File: config.mk
export PLATFORM = ihp-sg13g2
export DESIGN_NAME = otp_xor_gate_flat
export DESIGN_NICKNAME = d
export VERILOG_FILES = /design/src/rtl/otp_xor_gate_pkg.sv /design/src/rtl/otp_xor_gate_if.sv /design/src/rtl/otp_xor_gate_xor_bit.sv /design/src/rtl/otp_xor_gate.sv /design/src/flat_wrapper.sv
export SDC_FILE = /design/constraint.sdc
export NUM_CORES = 1
export LEC_CHECK = 0
export ABC_AREA = 1
export BUFFER_PORTS_ARGS = -buffer_cell sg13g2_buf_2
export CORE_UTILIZATION = 45
export CTS_BUF_LIST = sg13g2_buf_4 sg13g2_buf_8 sg13g2_buf_16
export CTS_CLUSTER_DIAMETER = 200
export DETAILED_ROUTE_END_ITERATION = 16
export HOLD_SLACK_MARGIN = 0.1
export PLACE_DENSITY = 0.73
export RECOVER_POWER = 50
export SLEW_MARGIN = 20
export SYNTH_ARGS = -nofsm -noshare
export SYNTH_HDL_FRONTEND = slang
export SYNTH_SLANG_ARGS = --single-unit
File: constraint.sdc
create_clock -name clk -period 1.3 [get_ports clk]
set_input_delay 0.13 -clock clk [delete_from_list [all_inputs] [get_ports clk]]
set_output_delay 0.13 -clock clk [all_outputs]
set_load 0.02 [all_outputs]
File: src/rtl/otp_xor_gate_pkg.sv
// Shared defaults and width helpers for the one-time-pad XOR unit.
package otp_xor_pkg;

  localparam int DEF_KEY_W   = 32;
  localparam int DEF_GROUP_W = 8;

  // Bits needed for a counter that must be able to hold the value g.
  function automatic int cnt_width(input int g);
    return (g < 1) ? 1 : $clog2(g + 1);
  endfunction

  // Bits needed to index a register of width w.
  function automatic int ptr_width(input int w);
    return (w < 2) ? 1 : $clog2(w);
  endfunction

endpackage

File: src/rtl/otp_xor_gate_if.sv
// Bit-stream, key-control and group-output signals of the OTP XOR unit.
// Handshake: a bit is taken on a rising edge where in_valid=1 and neither
// key_load nor flush is high; there is no back-pressure (the unit is always
// ready). out_valid and group_valid are single-cycle pulses with no ready.
interface otp_xor_gate_if
  import otp_xor_pkg::*;
#(
  parameter int KEY_W   = DEF_KEY_W,
  parameter int GROUP_W = DEF_GROUP_W
);

  logic                           a;
  logic                           b;
  logic                           in_valid;
  logic                           use_key;
  logic                           key_load;
  logic [KEY_W-1:0]               key_in;
  logic                           flush;
  logic                           out_comb;
  logic                           out;
  logic                           out_valid;
  logic [GROUP_W-1:0]             group_data;
  logic                           group_valid;
  logic [ptr_width(KEY_W)-1:0]    dbg_key_ptr;
  logic [cnt_width(GROUP_W)-1:0]  dbg_bit_cnt;

  modport master (
    output a, b, in_valid, use_key, key_load, key_in, flush,
    input  out_comb, out, out_valid, group_data, group_valid,
    input  dbg_key_ptr, dbg_bit_cnt
  );

  modport slave (
    input  a, b, in_valid, use_key, key_load, key_in, flush,
    output out_comb, out, out_valid, group_data, group_valid,
    output dbg_key_ptr, dbg_bit_cnt
  );

endinterface

File: src/rtl/otp_xor_gate_xor_bit.sv
// Single-bit XOR core: the whole cipher is this gate applied bit by bit.
module xor_bit (
  input  logic a,
  input  logic b,
  output logic y
);

  // Pure combinational gate.
  always_comb begin
    y = a ^ b;
  end

endmodule

File: src/rtl/otp_xor_gate.sv
// Bit-serial one-time-pad XOR cipher. Each accepted bit is XORed with a key
// bit (port b or the wrapping internal key register), registered, and packed
// MSB-first into GROUP_W-bit groups. Encrypt and decrypt are identical.
module otp_xor_gate
  import otp_xor_pkg::*;
#(
  parameter int KEY_W   = DEF_KEY_W,
  parameter int GROUP_W = DEF_GROUP_W
) (
  input  logic              clk,
  input  logic              rst,
  otp_xor_gate_if.slave     bus
);

  localparam int PTR_W = ptr_width(KEY_W);
  localparam int CNT_W = cnt_width(GROUP_W);
  localparam logic [PTR_W-1:0] PTR_TOP  = PTR_W'(KEY_W - 1);
  localparam logic [CNT_W-1:0] CNT_LAST = CNT_W'(GROUP_W - 1);

  logic [KEY_W-1:0]   key_reg;
  logic [PTR_W-1:0]   key_ptr;
  logic [CNT_W-1:0]   bit_cnt;
  logic [GROUP_W-1:0] shift_reg;
  logic [GROUP_W-1:0] group_q;
  logic               group_valid_q;
  logic               out_q;
  logic               out_valid_q;

  logic               key_bit;
  logic               res_bit;
  logic               comb_y;
  logic               accept;
  logic [GROUP_W-1:0] shift_next;

  // Pure gate on the raw ports, no clock or reset involvement.
  xor_bit u_comb_xor (
    .a (bus.a),
    .b (bus.b),
    .y (comb_y)
  );

  // Datapath gate: data bit against the selected key bit.
  xor_bit u_dp_xor (
    .a (bus.a),
    .b (key_bit),
    .y (res_bit)
  );

  // Key-bit selection, accept qualification and next shift value.
  always_comb begin
    key_bit    = bus.use_key ? key_reg[key_ptr] : bus.b;
    accept     = bus.in_valid & ~bus.key_load & ~bus.flush;
    shift_next = {shift_reg[GROUP_W-2:0], res_bit};
  end

  // Key register and wrapping MSB-first key pointer; load and flush rewind.
  always_ff @(posedge clk) begin
    if (rst) begin
      key_reg <= '0;
      key_ptr <= PTR_TOP;
    end else begin
      if (bus.key_load) begin
        key_reg <= bus.key_in;
      end
      if (bus.key_load || bus.flush) begin
        key_ptr <= PTR_TOP;
      end else if (accept && bus.use_key) begin
        key_ptr <= (key_ptr == '0) ? PTR_TOP : key_ptr - 1'b1;
      end
    end
  end

  // Result bit register, group packing and completion pulse.
  always_ff @(posedge clk) begin
    if (rst) begin
      out_q         <= 1'b0;
      out_valid_q   <= 1'b0;
      shift_reg     <= '0;
      bit_cnt       <= '0;
      group_q       <= '0;
      group_valid_q <= 1'b0;
    end else begin
      out_valid_q   <= 1'b0;
      group_valid_q <= 1'b0;
      if (bus.flush) begin
        shift_reg <= '0;
        bit_cnt   <= '0;
      end else if (accept) begin
        out_q       <= res_bit;
        out_valid_q <= 1'b1;
        shift_reg   <= shift_next;
        if (bit_cnt == CNT_LAST) begin
          group_q       <= shift_next;
          group_valid_q <= 1'b1;
          bit_cnt       <= '0;
        end else begin
          bit_cnt <= bit_cnt + 1'b1;
        end
      end
    end
  end

  assign bus.out_comb    = comb_y;
  assign bus.out         = out_q;
  assign bus.out_valid   = out_valid_q;
  assign bus.group_data  = group_q;
  assign bus.group_valid = group_valid_q;
  assign bus.dbg_key_ptr = key_ptr;
  assign bus.dbg_bit_cnt = bit_cnt;

endmodule

File: src/flat_wrapper.sv
// flat-port wrapper written by rule: the top's interface ports become plain ports
module otp_xor_gate_flat import otp_xor_pkg::*;
#(
  parameter int KEY_W   = DEF_KEY_W,
  parameter int GROUP_W = DEF_GROUP_W
)
  (clk, rst, bus_a, bus_b, bus_in_valid, bus_use_key, bus_key_load, bus_key_in, bus_flush, bus_out_comb, bus_out, bus_out_valid, bus_group_data, bus_group_valid, bus_dbg_key_ptr, bus_dbg_bit_cnt);
  otp_xor_gate_if #(.KEY_W(KEY_W), .GROUP_W(GROUP_W)) bus_i ();
  input  logic clk;
  input  logic rst;
  input wire logic [$bits(bus_i.a)-1:0] bus_a;
  input wire logic [$bits(bus_i.b)-1:0] bus_b;
  input wire logic [$bits(bus_i.in_valid)-1:0] bus_in_valid;
  input wire logic [$bits(bus_i.use_key)-1:0] bus_use_key;
  input wire logic [$bits(bus_i.key_load)-1:0] bus_key_load;
  input wire logic [$bits(bus_i.key_in)-1:0] bus_key_in;
  input wire logic [$bits(bus_i.flush)-1:0] bus_flush;
  output wire logic [$bits(bus_i.out_comb)-1:0] bus_out_comb;
  output wire logic [$bits(bus_i.out)-1:0] bus_out;
  output wire logic [$bits(bus_i.out_valid)-1:0] bus_out_valid;
  output wire logic [$bits(bus_i.group_data)-1:0] bus_group_data;
  output wire logic [$bits(bus_i.group_valid)-1:0] bus_group_valid;
  output wire logic [$bits(bus_i.dbg_key_ptr)-1:0] bus_dbg_key_ptr;
  output wire logic [$bits(bus_i.dbg_bit_cnt)-1:0] bus_dbg_bit_cnt;
  assign bus_i.a = bus_a;
  assign bus_i.b = bus_b;
  assign bus_i.in_valid = bus_in_valid;
  assign bus_i.use_key = bus_use_key;
  assign bus_i.key_load = bus_key_load;
  assign bus_i.key_in = bus_key_in;
  assign bus_i.flush = bus_flush;
  assign bus_out_comb = bus_i.out_comb;
  assign bus_out = bus_i.out;
  assign bus_out_valid = bus_i.out_valid;
  assign bus_group_data = bus_i.group_data;
  assign bus_group_valid = bus_i.group_valid;
  assign bus_dbg_key_ptr = bus_i.dbg_key_ptr;
  assign bus_dbg_bit_cnt = bus_i.dbg_bit_cnt;
  otp_xor_gate #(.KEY_W(KEY_W), .GROUP_W(GROUP_W)) u_core (.clk(clk), .rst(rst), .bus(bus_i));
endmodule
==> results of run 1 <==
==> layout make-up <==
cell class                 count  share of cell area [%]
sequential                    59                    37.1
tie                           59                    5.49
multi-input combinational    201                    22.5
inverter                      55                    4.16
clock inverter                 5                   0.349
timing repair buffer         145                    20.9
clock buffer                  17                    9.49
==> worst reg2reg max path, stage delays in order, from the launching register on <==
cell	delay (ns)
dfrbpq_2	0.21
buf_2	0.09
buf_2	0.08
nand2_1	0.04
nand3_1	0.08
nand2_2	0.06
nand2_1	0.05
nand3_1	0.05
nand3_1	0.09
nand3_1	0.07
nand2_1	0.07
nand2_2	0.05
nand3_1	0.10
a21oi_1	0.08
==> cells in the mapped netlist <==
library cell / n
buf_4: 2
nor3_1: 2
o21ai_1: 49
and2_1: 1
nor3_2: 1
xnor2_1: 1
buf_1: 11
nand2b_1: 1
nand3_1: 32
inv_1: 52
a21oi_1: 49
nand2_1: 48
nor2_1: 11
buf_2: 5
inv_8: 1
inv_2: 2
tiehi: 1
nor2_2: 1
dfrbpq_1: 59
buf_8: 1
nor2b_2: 1
nor2b_1: 2
xor2_1: 1
nand2_2: 1
==> cells by family after synthesis <==
| group | Yosys count |
|---|---|
| buffers and inverters | 74 |
| XOR/XNOR | 2 |
| flip-flops | 59 |
| AO/OA/AOI/OAI | 98 |
| AND/OR/NAND/NOR | 101 |
| other | 1 |
==> where the power goes <==
part	switching [mW]	total, mW	internal (mW)
clock	0.675	2.56	1.89
sequential	0.0166	2.53	2.51
combinational	0.158	0.320	0.162
==> path summary, 6_finish.rpt <==
path                                  start             endpoint  slack (ns)  depth (start not counted)
hold reg to reg          u_core.key_reg[29]   u_core.key_reg[29]        0.30                          2
hold / removal                        bus_b       u_core.bus.out        0.15                          5
setup / recovery  u_core.bus.dbg_key_ptr[2]  u_core.shift_reg[0]        0.05                         13
setup reg to reg  u_core.bus.dbg_key_ptr[2]  u_core.shift_reg[0]        0.05                         13
==> per-stage QoR <==
stage / total power, mW / TNS [ns] / worst slack (ns) / hold WS, ns / instances
after floorplan: 2.68 / 0 / 0.0867 / 0.183 / 393
after global placement: 2.76 / 0 / 0.0220 / 0.276 / 468
after detailed placement: 2.77 / 0 / 0.00841 / 0.284 / 468
after CTS: 5.44 / 0 / 0.0199 / 0.111 / 538
after global routing: 5.58 / -0.0288 / -0.0214 / 0.141 / 541
final: 5.41 / 0 / 0.0532 / 0.153 / 541
==> routing by layer <==
| metal | part of all wire, % | global-route usage (%) | vias to the layer above | wire length [um] |
|---|---|---|---|---|
| Metal1 | - | - | 1483 | - |
| Metal2 | 57 | 22.4 | 1206 | 6310 |
| Metal3 | 40 | 11.4 | 69 | 4440 |
| Metal4 | 3.3 | 0 | 0 | 367 |
| Metal5 | 0 | 0 | - | 0 |
==> timing repair <==
item | CTS | global route
setup endpoints to repair | 3 | 5
pin swaps | 0 | 9
hold endpoints to repair | 51 | 0
setup buffers | 0 | 3
hold buffers | 48 | 0
resized for setup | 5 | 16
==> key figures, run 1 <==
Outcome
  – Run status: finished, violations left
  – Failing checks: max-fanout violations

Floorplan
  – Die width: 142 um
  – Die height: 142 um
  – Core Rows: 27
  – Number of tap instances: 0
  – Die ar.: 0.0201 sq mm
  – Top Ports: 61
  – Core area: 0.0108 sq mm
  – Starting density of the core: 47.4%

Layout
  – Commonest non-fill, non-tap cell in the layout: tiehi
  – Largest register FFs: 32
  – Most frequent cells in the layout: tiehi, dfrbpq_1, inv_1, buf_2
  – Syn-to-layout area delta: 51.9%
  – Fraction of layout cells with a size suffix above 1: 16.3%
  – Diode count: 0
  – Nets: 578
  – Final core occ: 72.0%
  – Fill cell count: 502
  – Reg area: 0.00289 sq mm
  – Area of the multi-input gates: 0.00176 sq mm
  – Fin area: 0.00780 sq mm

Worst setup path
  – Worst-path fanout max: 5
  – Crit path max-delay family: simple AND/OR/NAND/NOR gates
  – Critical-path top delay cell: dfrbpq_2
  – Critical Path Max Stage Delay: 0.21 ns
  – WP data required: 1.63 ns
  – Worst setup SP type: register
  – CP cell instances: buf_2 > buf_2 > nand2_1 > nand3_1 > nand2_2 > nand2_1 > nand3_1 > nand3_1 > nand3_1 > nand2_1 > nand2_2 > nand3_1 > a21oi_1
  – Worst Path Buf+Inv: 2
  – Endpoint class of the critical path: register
  – WS Path Type: register to register
  – CP most frequent cell: nand3_1
  – Worst EP arrival: 1.58 ns

Synth
  – Seq/Total Area, Yosys: 56.3%
  – Yosys Warn Count: 1
  – Synth area leader: dfrbpq_1
  – Average size of a mapped cell: 15.3 sq um
  – Top cells by area, synth: dfrbpq_1, a21oi_1, o21ai_1
  – Largest family of logic cells by synthesized area: compound AO/OA/AOI/OAI gates
  – Post-synthesis compound-gate area fraction: 17.3%
  – Yosys top cell area share: 56.3%
  – Mux contribution to synthesized area: 0%
  – Synth Instances: 335
  – Mapped cell area: 0.00513 sq mm
  – Simple-gate share of the synthesized area: 16.0%
  – Fraction of synthesized cell area in xor and xnor cells: 0.566%
  – Cell variety after synth: 24
  – Yosys reg bits: 59

Placed design
  – HPWL after DPL: 7850 um
  – Buffers on Ports: 60
  – GP Congestion: 0.507
  – Placed instance area: 0.00618 sq mm

Power and ir drop
  – Lkg Pwr: 252 nW
  – Maximum VDD drop: 7.07 mV
  – Power Density: 694 mW/mm^2

Timing
  – Endpoints failing setup: 0
  – Fmax: 802 MHz
  – RSZ-0062 raised after global routing: true
  – Minimum clock period: 1.25 ns
  – Hold Violations, Final: 0
  – Part of the cycle the worst path needs: 95.9%
  – Clk_skew: 0.00614 ns
  – Slew HR: 87.0%
  – Max Slew Vio Count: 0
  – Worst-Margin Slew: 0.327 ns
  – Max-fanout violation count: 1

Global routing
  – Largest net degree at the start of global routing: 17
  – Initial antenna violation count: 0
  – First-pass GRT wire length: 17900 um
  – Gr ovfl total: 0
  – GRT Total Usage: 8.12%
  – Vias in the first global route: 2801

Clock tree
  – CTS tree: built
  – Root buffer cell: buf_4
  – TritonCTS buffer count: 17
  – H-tree depth: 4
  – CTS sink cnt: 59
  – Worst-path clk slew: 0.03 ns
  – Worst-Skew Late Latency: 0.46 ns
  – CTS Buffer Depth: 2

Job
  – Maxcap violations: 0

Detailed routing
  – 1st-pass router iterations: 4
  – # DRC: 0
  – Iter 0 DRT Violations: 159
  – Avg Vias per Cell: 5.10
  – Routed WL: 11100 um
  – Remaining antenna violation count: 0
  – Routed vias: 2758
  – Routed WL per cell: 20.6 um

Hold path
  – Worst hold path class: primary input to register
No activity file was read; power rests on OpenSTA's default activity.
==> run 2: changes to the inputs <==
--- a/config.mk
+++ b/config.mk
@@ -14,6 +14,7 @@
 export HOLD_SLACK_MARGIN = 0.1
 export PLACE_DENSITY = 0.73
 export RECOVER_POWER = 50
+export SETUP_SLACK_MARGIN = 0.15
 export SLEW_MARGIN = 20
 export SYNTH_ARGS = -nofsm -noshare
 export SYNTH_HDL_FRONTEND = slang
==> key figures, run 2 (synthesis gave the netlist of run 1 again) <==
Floorplan
  – Die width: 142 um (unchanged)
  – Starting density of the core: 47.4% (unchanged)
  – Number of tap instances: 0 (unchanged)
  – Die ar.: 0.0201 sq mm (unchanged)
  – Core Rows: 27 (unchanged)
  – Die height: 142 um (unchanged)
  – Core area: 0.0108 sq mm (unchanged)
  – Top Ports: 61 (unchanged)

Worst setup path
  – Worst setup SP type: register (unchanged)
  – Setup crit start: u_core.bus.dbg_key_ptr[2] (unchanged)
  – WS Path Type: register to register (unchanged)
  – CP most frequent cell: nand3_1 (unchanged)
  – Endpoint class of the critical path: register (unchanged)
  – Reg2Reg Launch Point: u_core.bus.dbg_key_ptr[2] (unchanged)
  – Worst-path fanout max: 6 (was 5)
  – WP data required: 1.63 ns (about the same)
  – Critical Path Max Stage Delay: 0.23 ns (was 0.21 ns)
  – CP cell instances: inv_4 > buf_8 > nand2_2 > nand3_1 > nand3_1 > nand2_1 > nand2_1 > nand3_1 > nand3_1 > nand2_1 > nand2_2 > nand3_1 > a21oi_2 (was buf_2 > buf_2 > nand2_1 > nand3_1 > nand2_2 > nand2_1 > nand3_1 > nand3_1 > nand3_1 > nand2_1 > nand2_2 > nand3_1 > a21oi_1)
  – Critical-path top delay cell: dfrbpq_2 (unchanged)
  – Worst EP arrival: 1.64 ns (was 1.58 ns)

Layout
  – Fin cells: 557 (was 541)
  – Syn-to-layout area delta: 55.4% (was 51.9%)
  – Fin area: 0.00797 sq mm (was 0.00780 sq mm)
  – Commonest non-fill, non-tap cell in the layout: inv_1 (was tiehi)
  – Most frequent cells in the layout: inv_1, tiehi, dfrbpq_1, buf_2, o21ai_1 (was tiehi, dfrbpq_1, inv_1, buf_2)
  – Fraction of layout cells with a size suffix above 1: 17.4% (was 16.3%)
  – Nets: 584 (was 578)
  – Diode count: 0 (unchanged)
  – Largest register FFs: 32 (unchanged)
  – Final core occ: 73.7% (was 72.0%)

Power and ir drop
  – Lkg Pwr: 249 nW (was 252 nW)
  – Switching share of total power: 16.2% (was 15.7%)
  – Power Density: 686 mW/mm^2 (was 694 mW/mm^2)
  – Clock power share: 48.0% (was 47.4%)
  – Tot Pwr: 5.47 mW (was 5.41 mW)
  – Combinational share of power: 5.8% (was 5.9%)
  – Share of total power in sequential cells: 46.2% (was 46.7%)
  – Switching Power: 887 uW (was 849 uW)
  – Maximum VDD drop: 6.82 mV (was 7.07 mV)
  – Cell internal pwr: 4.58 mW (was 4.56 mW)

Outcome
  – Failing checks: max-fanout violations, negative setup slack (was max-fanout violations)
  – Run status: finished, violations left (unchanged)

Placed design
  – GP Congestion: 0.496 (was 0.507)
  – Buffers on Ports: 60 (unchanged)
  – Placed instance area: 0.00617 sq mm (was 0.00618 sq mm)
  – DP Cell Count: 466 (was 468)
  – HPWL after DPL: 7950 um (was 7850 um)
  – Pre-CTS setup slack: 0.0320 ns (was 0.00841 ns)

Clock tree
  – CTS Buffer Depth: 2 (unchanged)
  – Worst-Skew Late Latency: 0.46 ns (about the same)
  – TritonCTS buffer count: 17 (unchanged)
  – CTS sink cnt: 59 (unchanged)
  – Root buffer cell: buf_4 (unchanged)
  – CTS tree: built (unchanged)
  – Worst-path clk slew: 0.03 ns (about the same)
  – H-tree depth: 4 (unchanged)

Timing
  – Endpoints failing setup: 1 (was 0)
  – Hold Violations, Final: 0 (unchanged)
  – Setup TNS: -0.0104 ns (was 0 ns)
  – Worst-Margin Slew: 0.325 ns (was 0.327 ns)
  – Fmax: 763 MHz (was 802 MHz)
  – Hold Worst Slack: 0.153 ns (about the same)
  – Final WS setup: -0.0104 ns (was 0.0532 ns)
  – Max-fanout violation count: 1 (unchanged)
  – Slew HR: 87.0% (about the same)
  – Part of the cycle the worst path needs: 101% (was 95.9%)
  – RSZ-0062 raised after global routing: true (unchanged)
  – Clk_skew: 0.00993 ns (was 0.00614 ns)
  – Max Slew Vio Count: 0 (unchanged)
  – Minimum clock period: 1.31 ns (was 1.25 ns)

Hold path
  – Hold_sp: bus_flush (was bus_b)
  – Worst hold path class: primary input to register (unchanged)

Global routing
  – Initial antenna violation count: 0 (unchanged)
  – Largest net degree at the start of global routing: 17 (unchanged)
  – Vias in the first global route: 2909 (was 2801)
  – Gr ovfl total: 0 (unchanged)
  – GRT Total Usage: 8.01% (was 8.12%)
  – First-pass GRT wire length: 18000 um (was 17900 um)

Detailed routing
  – Remaining antenna violation count: 0 (unchanged)
  – Iter 0 DRT Violations: 224 (was 159)
  – Routed WL per cell: 20.0 um (was 20.6 um)
  – 1st-pass router iterations: 4 (unchanged)
  – # DRC: 0 (unchanged)
  – Routed WL: 11100 um (about the same)
  – Avg Vias per Cell: 4.99 (was 5.10)
  – Routed vias: 2779 (was 2758)

Job
  – Maxcap violations: 0 (unchanged)
[run 2: cell count changes in the layout (fill, tap and decap cells not counted), sizes merged]
cell         delta
dlygate4sd2     +1
buf             +5
inv            +10
[run 2: what timing repair did]
| action | in CTS | in global routing |
|---|---|---|
| setup buffers | 2 | 8 |
| hold buffers | 49 | 0 |
| resized for setup | 16 | 22 |
| pin swaps | 3 | 16 |
| hold endpoints to repair | 50 | 0 |
| endpoints found under the setup margin | 5 | 18 |
[run 2: power by group through the flow]
stage	clock network (mW)	logic (mW)	registers, mW
2_1_floorplan	0	0.131	2.55
3_3_place_gp	0	0.212	2.55
3_5_place_dp	0	0.217	2.55
4_1_cts	2.66	0.311	2.53
5_1_grt	2.75	0.356	2.53
6_report	2.62	0.319	2.53
[run 2: final timing paths]
| path | slack [ns] | cells past startpoint | to |
|---|---|---|---|
| worst max-delay path | -0.01 | 13 | u_core.shift_reg[0] |
| worst min-delay path | 0.15 | 5 | u_core.shift_reg[0] |
| worst min register to register | 0.30 | 2 | u_core.key_reg[14] |
| worst max register to register | -0.01 | 13 | u_core.shift_reg[0] |
[run 2: final cells by class]
class	instances	area (sq um)
Tie cell	59	428
Multi-Input combinational cell	201	1770
Sequential cell	59	2900
Fill cell	478	2850
Inverter	55	330
Clock buffer	17	740
Clock inverter	15	81.6
Timing Repair Buffer	151	1730
[run 2: metal layers]
metal	track usage [%]	part of all wire [%]	wire, um	up-vias
Metal2	21.7	58	6450	1199
Metal3	11.4	38	4270	72
Metal5	0	0	0	-
Metal1	-	-	-	1508
Metal4	0.139	3.7	411	0
[run 2: critical path, delay by kind of cell (launching register included)]
| family | cells | cell delay (ns) |
|---|---|---|
| AND/OR/NAND/NOR | 10 | 0.70 |
| buffers and inverters | 2 | 0.15 |
| AO/OA/AOI/OAI | 1 | 0.11 |
| flip-flops | 1 | 0.23 |
==> run 3: changes to the inputs <==
--- a/config.mk
+++ b/config.mk
@@ -12,7 +12,7 @@
 export CTS_CLUSTER_DIAMETER = 200
 export DETAILED_ROUTE_END_ITERATION = 16
 export HOLD_SLACK_MARGIN = 0.1
-export PLACE_DENSITY = 0.73
+export PLACE_DENSITY = 0.68
 export RECOVER_POWER = 50
 export SETUP_SLACK_MARGIN = 0.15
 export SLEW_MARGIN = 20
==> constraint.sdc (replaced) <==
create_clock -name clk -period 1.4 [get_ports clk]
set_input_delay 0.14 -clock clk [delete_from_list [all_inputs] [get_ports clk]]
set_output_delay 0.14 -clock clk [all_outputs]
set_load 0.02 [all_outputs]
==> key figures, run 3 (synthesis gave the netlist of run 1 again) <==
Outcome
  – Run status: finished, violations left (unchanged)
  – Failing checks: max-fanout violations (was max-fanout violations, negative setup slack)

Timing
  – Max Slew Vio Count: 0 (unchanged)
  – Hold Worst Slack: 0.223 ns (was 0.153 ns)
  – Worst-Margin Slew: 0.323 ns (was 0.325 ns)
  – Fmax: 760 MHz
  – Endpoints failing setup: 0 (was 1)
  – Hold Violations, Final: 0 (unchanged)
  – Part of the cycle the worst path needs: 93.9%
  – RSZ-0062 raised after global routing: true (unchanged)
  – Clk_skew: 0.00690 ns (was 0.00993 ns)
  – Slew HR: 87.1% (was 87.0%)
  – Max-fanout violation count: 1 (unchanged)
  – Setup TNS: 0 ns (was -0.0104 ns)
  – Minimum clock period: 1.32 ns

Floorplan
  – Core Rows: 27 (unchanged)
  – Core area: 0.0108 sq mm (unchanged)
  – Die ar.: 0.0201 sq mm (unchanged)
  – Die width: 142 um (unchanged)
  – Top Ports: 61 (unchanged)
  – Starting density of the core: 47.4% (unchanged)
  – Number of tap instances: 0 (unchanged)
  – Die height: 142 um (unchanged)

Global routing
  – GRT Total Usage: 7.87% (was 8.01%)
  – Initial antenna violation count: 0 (unchanged)
  – Vias in the first global route: 2847 (was 2909)
  – First-pass GRT wire length: 17500 um (was 18000 um)
  – Gr ovfl total: 0 (unchanged)
  – Largest net degree at the start of global routing: 17 (unchanged)

Hold path
  – Worst hold path class: primary input to register (unchanged)
  – Worst hold path stage count: 3 (was 5)

Placed design
  – Buffers on Ports: 60 (unchanged)
  – GP Congestion: 0.500 (was 0.496)
  – HPWL after DPL: 7640 um (was 7950 um)

Clock tree
  – CTS sink cnt: 59 (unchanged)
  – Worst-Skew Late Latency: 0.45 ns (was 0.46 ns)
  – CTS Buffer Depth: 2 (unchanged)
  – TritonCTS buffer count: 17 (unchanged)
  – Root buffer cell: buf_4 (unchanged)
  – Worst-path clk slew: 0.03 ns (about the same)
  – CTS tree: built (unchanged)
  – H-tree depth: 4 (unchanged)

Layout
  – Nets: 576 (was 584)
  – Largest register FFs: 32 (unchanged)
  – Fraction of layout cells with a size suffix above 1: 15.6% (was 17.4%)
  – Commonest non-fill, non-tap cell in the layout: tiehi (was inv_1)
  – Most frequent cells in the layout: tiehi, dfrbpq_1, inv_1, buf_2 (was inv_1, tiehi, dfrbpq_1, buf_2, o21ai_1)
  – Diode count: 0 (unchanged)
  – Syn-to-layout area delta: 51.5% (was 55.4%)

Detailed routing
  – Routed WL: 10900 um (was 11100 um)
  – Post-route Metal2 wirelength: 6270 um (was 6450 um)
  – Avg Vias per Cell: 5.03 (was 4.99)
  – Remaining antenna violation count: 0 (unchanged)
  – Routed WL per cell: 20.3 um (was 20.0 um)
  – # DRC: 0 (unchanged)
  – WL Metal3: 4330 um (was 4270 um)
  – Iter 0 DRT Violations: 163 (was 224)
  – Routed vias: 2710 (was 2779)
  – Metal4 routed wirelength: 338 um (was 411 um)
  – 1st-pass router iterations: 4 (unchanged)

Worst setup path
  – Critical path depth: 8 (was 13)
  – WP data required: 1.73 ns (was 1.63 ns)
  – CP cell instances: dlygate4sd3_1 > buf_1 > inv_1 > buf_1 > buf_1 > o21ai_1 > dlygate4sd3_1 > a21oi_1 (was inv_4 > buf_8 > nand2_2 > nand3_1 > nand3_1 > nand2_1 > nand2_1 > nand3_1 > nand3_1 > nand2_1 > nand2_2 > nand3_1 > a21oi_2)
  – Worst EP arrival: 1.64 ns (about the same)
  – CP most frequent cell: buf_1 (was nand3_1)
  – Worst-path fanout max: 8 (was 6)
  – Worst Path Buf+Inv: 6 (was 2)
  – Endpoint class of the critical path: register (unchanged)
  – WS Path Type: primary input to register (was register to register)
  – Crit path max-delay family: buffers and inverters (was simple AND/OR/NAND/NOR gates)
  – Critical Path Max Stage Delay: 0.39 ns (was 0.23 ns)
  – Critical-path top delay cell: dlygate4sd3_1 (was dfrbpq_2)
  – Worst setup SP type: primary input (was register)
  – R2R setup slack: 0.09 ns (was -0.01 ns)
  – R2r worst-path depth: 11 (was 13)

Power and ir drop
  – Tot Pwr: 5.01 mW (was 5.47 mW)
  – Lkg Pwr: 251 nW (was 249 nW)
  – Maximum VDD drop: 9.62 mV (was 6.82 mV)
  – Power Density: 644 mW/mm^2 (was 686 mW/mm^2)

Job
  – Maxcap violations: 0 (unchanged)
==> run 3: cell count changes in the layout (fill, tap and decap cells not counted), moves of 3 or more <==
cell / previous run / this run
buf_1: 43 / 40
inv_1: 63 / 56
nor2_1: 8 / 11
nor2_2: 4 / 1
==> run 3: final cells by class <==
| type | instances | area (sq um) |
|---|---|---|
| multi-input cells | 201 | 1750 |
| inverters | 55 | 321 |
| repair buffers | 143 | 1620 |
| fillers | 517 | 3050 |
| clock buffers | 17 | 740 |
| flip-flops and latches | 59 | 2890 |
| tie cells | 59 | 428 |
| clock inverters | 5 | 27.2 |
==> run 3: timing repair <==
action	in CTS	in global routing
hold buffers	47	0
pin swaps	6	11
endpoints found under the setup margin	3	9
gates resized for setup	13	5
setup buffers	4	4
hold endpoints to repair	50	0
==> run 3: through the flow <==
| step | cell area, sq um | instances | setup slack, ns | util [%] |
|---|---|---|---|---|
| after floorplan | 5550 | 393 | 0.187 | - |
| after global placement | 6150 | 462 | 0.0264 | 56.8 |
| after detailed placement | 6150 | 462 | 0.0361 | 56.8 |
| after CTS | 7780 | 535 | 0.152 | 71.8 |
| after global routing | 7780 | 539 | -0.0171 | 71.8 |
| final | 7780 | 539 | 0.0848 | 71.8 |
==> run 3: final timing paths <==
check,from,to
setup / recovery,rst,u_core.key_reg[25]
hold / removal,rst,u_core.bus.out
setup reg to reg,u_core.bus.dbg_key_ptr[2],u_core.shift_reg[0]
hold reg to reg,u_core.key_reg[17],u_core.key_reg[17]
==> run 3: power by group <==
group,total (mW),switching [mW],internal [mW]
Sequential,2.35,0.0151,2.33
Clock,2.37,0.618,1.75
Combinational,0.289,0.141,0.148
==> run 3: worst reg2reg max path, stage by stage, from the launching register on <==
cell	delay, ns
dfrbpq_2	0.23
buf_4	0.13
nand2_1	0.05
nand3_1	0.05
nand3_1	0.12
nand3_1	0.08
nand3_1	0.12
nand3_1	0.09
nand2_1	0.08
nand2_2	0.05
nand3_1	0.10
a21oi_1	0.09
==> run 3: per-layer routing <==
| layer | track usage, % | share of wire (%) |
|---|---|---|
| Metal5 | 0 | 0 |
| Metal2 | 20.9 | 57 |
| Metal3 | 11.5 | 40 |
| Metal4 | 0.162 | 3.1 |
